## src/rtl/dct_pkg.sv

```systemverilog
// Shared definitions for the DCT accumulation datapath: controller states,
// default geometry and a generic sign-extension helper.
package dct_pkg;

    localparam int DEFAULT_SIZE    = 16;
    localparam int DEFAULT_N_TERMS = 8;

    typedef enum logic [1:0] {
        ST_ACCUM   = 2'd0,
        ST_RESOLVE = 2'd1,
        ST_HOLD    = 2'd2
    } acc_state_e;

    // Replicates bit (from_w-1) of val into every bit above it.
    function automatic logic [63:0] sign_extend(input logic [63:0] val, input int unsigned from_w);
        logic [63:0] res;
        logic [5:0]  msb;
        msb = 6'(from_w - 32'd1);
        res = val;
        for (int i = 0; i < 64; i++) begin
            if (i >= int'(from_w)) begin
                res[i] = val[msb];
            end else begin
                res[i] = val[i];
            end
        end
        return res;
    endfunction

endpackage

```

## src/rtl/comp_three_two.sv

```systemverilog
// Bitwise 3:2 compressor; when approximation is enabled the lowest APPROX_BITS
// columns use an OR in place of the full adder and generate no carry.
module comp_three_two #(
    parameter int W           = 16,
    parameter int APPROX_BITS = 0
) (
    input  logic [W-1:0] a,
    input  logic [W-1:0] b,
    input  logic [W-1:0] c,
    input  logic         approx_en,
    output logic [W-1:0] sum,
    output logic [W-1:0] carry
);

    localparam logic [W-1:0] LOW_MASK = {W{1'b1}} >> (W - APPROX_BITS);

    logic [W-1:0] exact_sum_s;
    logic [W-1:0] exact_carry_s;

    // Full-adder columns with optional low-order approximation overlay.
    always_comb begin
        exact_sum_s   = a ^ b ^ c;
        exact_carry_s = (a & b) | (a & c) | (b & c);
        if (approx_en) begin
            sum   = (exact_sum_s & ~LOW_MASK) | ((a | b | c) & LOW_MASK);
            carry = exact_carry_s & ~LOW_MASK;
        end else begin
            sum   = exact_sum_s;
            carry = exact_carry_s;
        end
    end

endmodule

```

## src/rtl/csa_dot_accum.sv

```systemverilog
// Carry-save dot-product accumulator: folds signed terms into a sum/carry pair,
// resolves them with one registered add and holds the result on valid/ready.
module csa_dot_accum
    import dct_pkg::*;
#(
    parameter  int SIZE        = DEFAULT_SIZE,
    parameter  int N_TERMS     = DEFAULT_N_TERMS,
    parameter  int APPROX_BITS = 0,
    localparam int ACC_SIZE    = SIZE + $clog2(N_TERMS),
    localparam int CNT_W       = $clog2(N_TERMS + 1)
) (
    input  logic                clk,
    input  logic                rst,
    input  logic                approx_en,
    input  logic                in_valid,
    output logic                in_ready,
    input  logic [SIZE-1:0]     in_data,
    input  logic                in_last,
    output logic                out_valid,
    input  logic                out_ready,
    output logic [ACC_SIZE-1:0] out_data,
    output logic [CNT_W-1:0]    out_count,
    output logic                out_trunc
);

    acc_state_e          state_q, state_d;
    logic [ACC_SIZE-1:0] sum_q, sum_d;
    logic [ACC_SIZE-1:0] carry_q, carry_d;
    logic [CNT_W-1:0]    count_q, count_d;
    logic                approx_q, approx_d;
    logic                trunc_pend_q, trunc_pend_d;
    logic [ACC_SIZE-1:0] out_data_q, out_data_d;
    logic [CNT_W-1:0]    out_count_q, out_count_d;
    logic                out_trunc_q, out_trunc_d;

    logic [ACC_SIZE-1:0] term_ext_s;
    logic [ACC_SIZE-1:0] carry_shl_s;
    logic [ACC_SIZE-1:0] comp_sum_s;
    logic [ACC_SIZE-1:0] comp_carry_s;
    logic [CNT_W-1:0]    count_inc_s;

    assign term_ext_s  = ACC_SIZE'(sign_extend(64'(in_data), SIZE));
    assign carry_shl_s = {carry_q[ACC_SIZE-2:0], 1'b0};
    assign count_inc_s = count_q + CNT_W'(1);

    comp_three_two #(
        .W           (ACC_SIZE),
        .APPROX_BITS (APPROX_BITS)
    ) u_comp (
        .a         (term_ext_s),
        .b         (sum_q),
        .c         (carry_shl_s),
        .approx_en (approx_q),
        .sum       (comp_sum_s),
        .carry     (comp_carry_s)
    );

    // Next-state and datapath updates for the accumulate/resolve/hold sequence.
    always_comb begin
        state_d      = state_q;
        sum_d        = sum_q;
        carry_d      = carry_q;
        count_d      = count_q;
        approx_d     = approx_q;
        trunc_pend_d = trunc_pend_q;
        out_data_d   = out_data_q;
        out_count_d  = out_count_q;
        out_trunc_d  = out_trunc_q;
        case (state_q)
            ST_ACCUM: begin
                if (in_valid) begin
                    sum_d   = comp_sum_s;
                    carry_d = comp_carry_s;
                    count_d = count_inc_s;
                    if (count_q == CNT_W'(0)) begin
                        approx_d = approx_en;
                    end else begin
                        approx_d = approx_q;
                    end
                    // A full vector without in_last is force-terminated.
                    if (in_last || (count_inc_s == CNT_W'(N_TERMS))) begin
                        state_d      = ST_RESOLVE;
                        trunc_pend_d = ~in_last;
                    end else begin
                        state_d = ST_ACCUM;
                    end
                end else begin
                    state_d = ST_ACCUM;
                end
            end
            ST_RESOLVE: begin
                out_data_d   = sum_q + carry_shl_s;
                out_count_d  = count_q;
                out_trunc_d  = trunc_pend_q;
                sum_d        = '0;
                carry_d      = '0;
                count_d      = '0;
                trunc_pend_d = 1'b0;
                state_d      = ST_HOLD;
            end
            ST_HOLD: begin
                if (out_ready) begin
                    state_d = ST_ACCUM;
                end else begin
                    state_d = ST_HOLD;
                end
            end
            default: begin
                state_d = ST_ACCUM;
            end
        endcase
    end

    // State and datapath registers with synchronous reset.
    always_ff @(posedge clk) begin
        if (rst) begin
            state_q      <= ST_ACCUM;
            sum_q        <= '0;
            carry_q      <= '0;
            count_q      <= '0;
            approx_q     <= 1'b0;
            trunc_pend_q <= 1'b0;
            out_data_q   <= '0;
            out_count_q  <= '0;
            out_trunc_q  <= 1'b0;
        end else begin
            state_q      <= state_d;
            sum_q        <= sum_d;
            carry_q      <= carry_d;
            count_q      <= count_d;
            approx_q     <= approx_d;
            trunc_pend_q <= trunc_pend_d;
            out_data_q   <= out_data_d;
            out_count_q  <= out_count_d;
            out_trunc_q  <= out_trunc_d;
        end
    end

    assign in_ready  = (state_q == ST_ACCUM);
    assign out_valid = (state_q == ST_HOLD);
    assign out_data  = out_data_q;
    assign out_count = out_count_q;
    assign out_trunc = out_trunc_q;

endmodule

```

## config.mk

```make
export PLATFORM = ihp-sg13g2
export DESIGN_NAME = csa_dot_accum
export DESIGN_NICKNAME = d
export VERILOG_FILES = /design/src/rtl/dct_pkg.sv /design/src/rtl/comp_three_two.sv /design/src/rtl/csa_dot_accum.sv
export SDC_FILE = /design/constraint.sdc
export NUM_CORES = 1
export LEC_CHECK = 0
export BUFFER_PORTS_ARGS = -buffer_cell sg13g2_buf_2
export CAP_MARGIN = 20
export CORE_MARGIN = 20
export CORE_UTILIZATION = 35
export CTS_CLUSTER_DIAMETER = 200
export DETAILED_ROUTE_END_ITERATION = 6
export PLACE_DENSITY = 0.56
export SLEW_MARGIN = 10
export SYNTH_ARGS = -nofsm -noshare
export SYNTH_HDL_FRONTEND = slang
export SYNTH_SLANG_ARGS = --single-unit
```

## constraint.sdc

```tcl
create_clock -name clk -period 4.3 [get_ports clk]
set_input_delay 0.86 -clock clk [delete_from_list [all_inputs] [get_ports clk]]
set_output_delay 0.86 -clock clk [all_outputs]
set_load 0.01 [all_outputs]
```

==> results.yml <==
timing:
  fin_crit_sh_pct: 45.5
  final-setup-viol-count: 0
  tightestPinTransition_ps: 336
  final_hold_viol_count: 0
  rsz0062_at_grt: "false"
  fmax_mhz: 511
  drv_slew: 0
  drv_fanout: 1
  period_needed_ps: 1960
  skew_ps: 7.73
  slew_headroom_pct: 86.6
  finalSetupTns_ps: 0
layout:
  nFillCells: 1428
  layout.cells.non_filler: 670
  area_growth_syn_to_layout_pct: 16.0
  drive_gt1_share_pct: 10.7
  design_area_um2: 9380
  post-route-util_pct: 41.9
  final_common_cell: "nor2_1"
  antenna_cells: 0
  fin_nets: 682
  layout_common_cells: "77 x nor2_1, 68 x dfrbpq_1, 68 x tiehi, 67 x nand2_1, 65 x a21oi_1"
route:
  vias: 3827
  first_iter_violations: 144
  ant_nets: 0
  vias_per_cell: 5.71
  drt_pre_antenna_iters: 4
  post_drt_wl_per_cell_um: 22.8
  routed_wl_um: 15300
  drc: 0
outcome:
  violations: "max-fanout violations"
  status: "finished with violations"
critical_path:
  cp.required_ps: 4460
  crit_arrival_ps: 2110
  reg2reg_from: "carry_q[2]"
  start_kind: "flip-flop"
  slowest_stage: "dfrbpq_1"
  worstSetupEndpointType: "flip-flop"
  max_stage_delay_ps: 260
  worstPathCellList: "a22oi_1, o21ai_1, a221oi_1, or3_2, a22oi_1, nand4_1, o21ai_1, mux2_1, a221oi_1"
  worst-setup-path-type: "flip-flop to flip-flop"
  reg2reg_to: "out_data[18]"
  startpoint: "carry_q[2]"
  ff2ff_setup_slack_ps: 2340
  cp.depth: 9
  crit_family: "compound AO/OA/AOI/OAI gates"
  crit_buf_inv: 0
  reg2reg_depth: 9
  critical_path_peak_fanout: 7
  crit_end: "out_data[18]"
die:
  die_y_um: 192
  fp.dieArea_um2: 36900
  core.rowCount: 39
  start_util_pct: 36.2
  ios: 48
  core_area_um2: 22400
  die-width_um: 192
  num_tap_cells: 0
clock_network:
  cts_htree_levels: 4
  cts_tree: "done"
  cts_hold_buf: 0
  path_clk_slew_ps: 30
  cts_buffers: 17
  cts_setup_buffers: 0
  clock_sinks: 68
  cts_resized: 0
  max-clock-path-buffers: 2
  cts_root_buf: "buf_8"
  clock_latency_ps: 300
placement:
  place_area_um2: 8560
  dp_hpwl_um: 11700
  dp_cells: 641
  portBuffers: 46
  place_congestion: 0.475
global_routing:
  top_usage_layer: "Metal2"
  use_metal2_pct: 14.3
  grt_first_pass_wirelength_um: 24500
  grt_use_metal4_pct: 0.208
  grt_pass1_vias: 3890
  grt_max_degree: 17
  grt_usage_pct: 5.85
  metal3_usage_pct: 9.44
  antenna_found_initial: 0
  gr-total-overflow: 0
synthesis:
  ys_types: 35
  yosys.area.top_type: "dfrbpq_1"
  synth-seq-cells: 68
  yosysWarnings: 1
  syn-cell-area_um2: 8080
  netlist_instances: 550
  ys_seq_area_share_pct: 41.2
  syn_area_per_cell_um2: 14.7
  synth.area.top_cells: "dfrbpq_1 41%, a21oi_1 7.3%, nor2_1 6.9%"
  synth_top_area_share_pct: 41.2
job:
  maxCapViolations: 0
hold_path:
  hold_class: "flip-flop to flip-flop"
power_and_ir_drop:
  p_leak_nw: 849
  power_density_nw_per_um2: 194
  peakVddDrop_mv: 5.46
[flip-flops by register name, summed over array words and instances, names as in the netlist]
register,count
out_data,19
sum_q,19
carry_q,18
count_q,4
out_count,4
state_q,2
out_trunc,1
trunc_pend_q,1
[power by group]
part	switching (W)	internal (W)
registers	0.0000169	0.000884
clock network	0.000234	0.000565
logic	0.0000772	0.0000471
total	0.000328	0.00150
[synthesized netlist by cell type, drive strengths merged]
master / n
nor2: 81
dfrbpq: 68
nand2: 67
a21oi: 65
buf: 56
o21ai: 34
xnor2: 28
xor2: 27
a22oi: 22
inv: 15
nor3: 14
nand3b: 12
a221oi: 11
nand3: 11
and2: 6
or2: 6
nand2b: 5
nand4: 5
a21o: 4
nor2b: 3
nor4: 3
or3: 2
or4: 2
and4: 1
mux2: 1
tiehi: 1
[how the worst min path moves through the flow]
stage                             from            to  cells after the start
final                     out_data[17]  out_data[17]                      2
after detailed placement  out_data[17]  out_data[17]                      2
after CTS                 out_data[17]  out_data[17]                      2
after global routing      out_data[13]  out_data[13]                      2
after global placement    out_data[17]  out_data[17]                      2
after floorplan           trunc_pend_q     out_trunc                      2
[stage by stage]
| stage | worst slack [ps] | hold slack [ps] | total power, W |
|---|---|---|---|
| 2_1_floorplan | 2490 | 273 | 0.00100 |
| 3_3_place_gp | 2190 | 277 | 0.00103 |
| 3_5_place_dp | 2170 | 279 | 0.00103 |
| 4_1_cts | 2320 | 288 | 0.00184 |
| 5_1_grt | 2170 | 309 | 0.00189 |
| 6_report | 2340 | 283 | 0.00182 |
[area by class of cell]
cell class                 count  area, um2  share of cell area, %
inverter                      15       81.6                  0.871
tie                           68        494                   5.26
clock buffer                  17        749                   7.99
multi-input combinational    410       3990                   42.6
timing repair buffer          80        664                   7.08
clock inverter                12       65.3                  0.696
sequential                    68       3330                   35.5
[kinds of logic (layout without fill, tap and decap cells)]
group,after synthesis,in the layout,synth area share [%]
AO/OA/AOI/OAI,136,136,16.7
XOR/XNOR,55,55,9.88
buffers and inverters,71,124,9.31
flip-flops,68,68,41.2
multiplexers,1,1,0.224
other,1,68,0.0898
AND/OR/NAND/NOR,218,218,22.6
[metal layers]
metal	vias up	wire, um
Metal1	2066	-
Metal2	1666	7830
Metal3	95	6890
Metal4	0	568
Metal5	-	0
[worst reg2reg max path, stage by stage (launching register included)]
cell	delay, ps
dfrbpq_1	260
a22oi_1	110
o21ai_1	220
a221oi_1	190
or3_2	260
a22oi_1	100
nand4_1	210
o21ai_1	130
mux2_1	200
a221oi_1	120
Power figures use the tool's default switching activity.
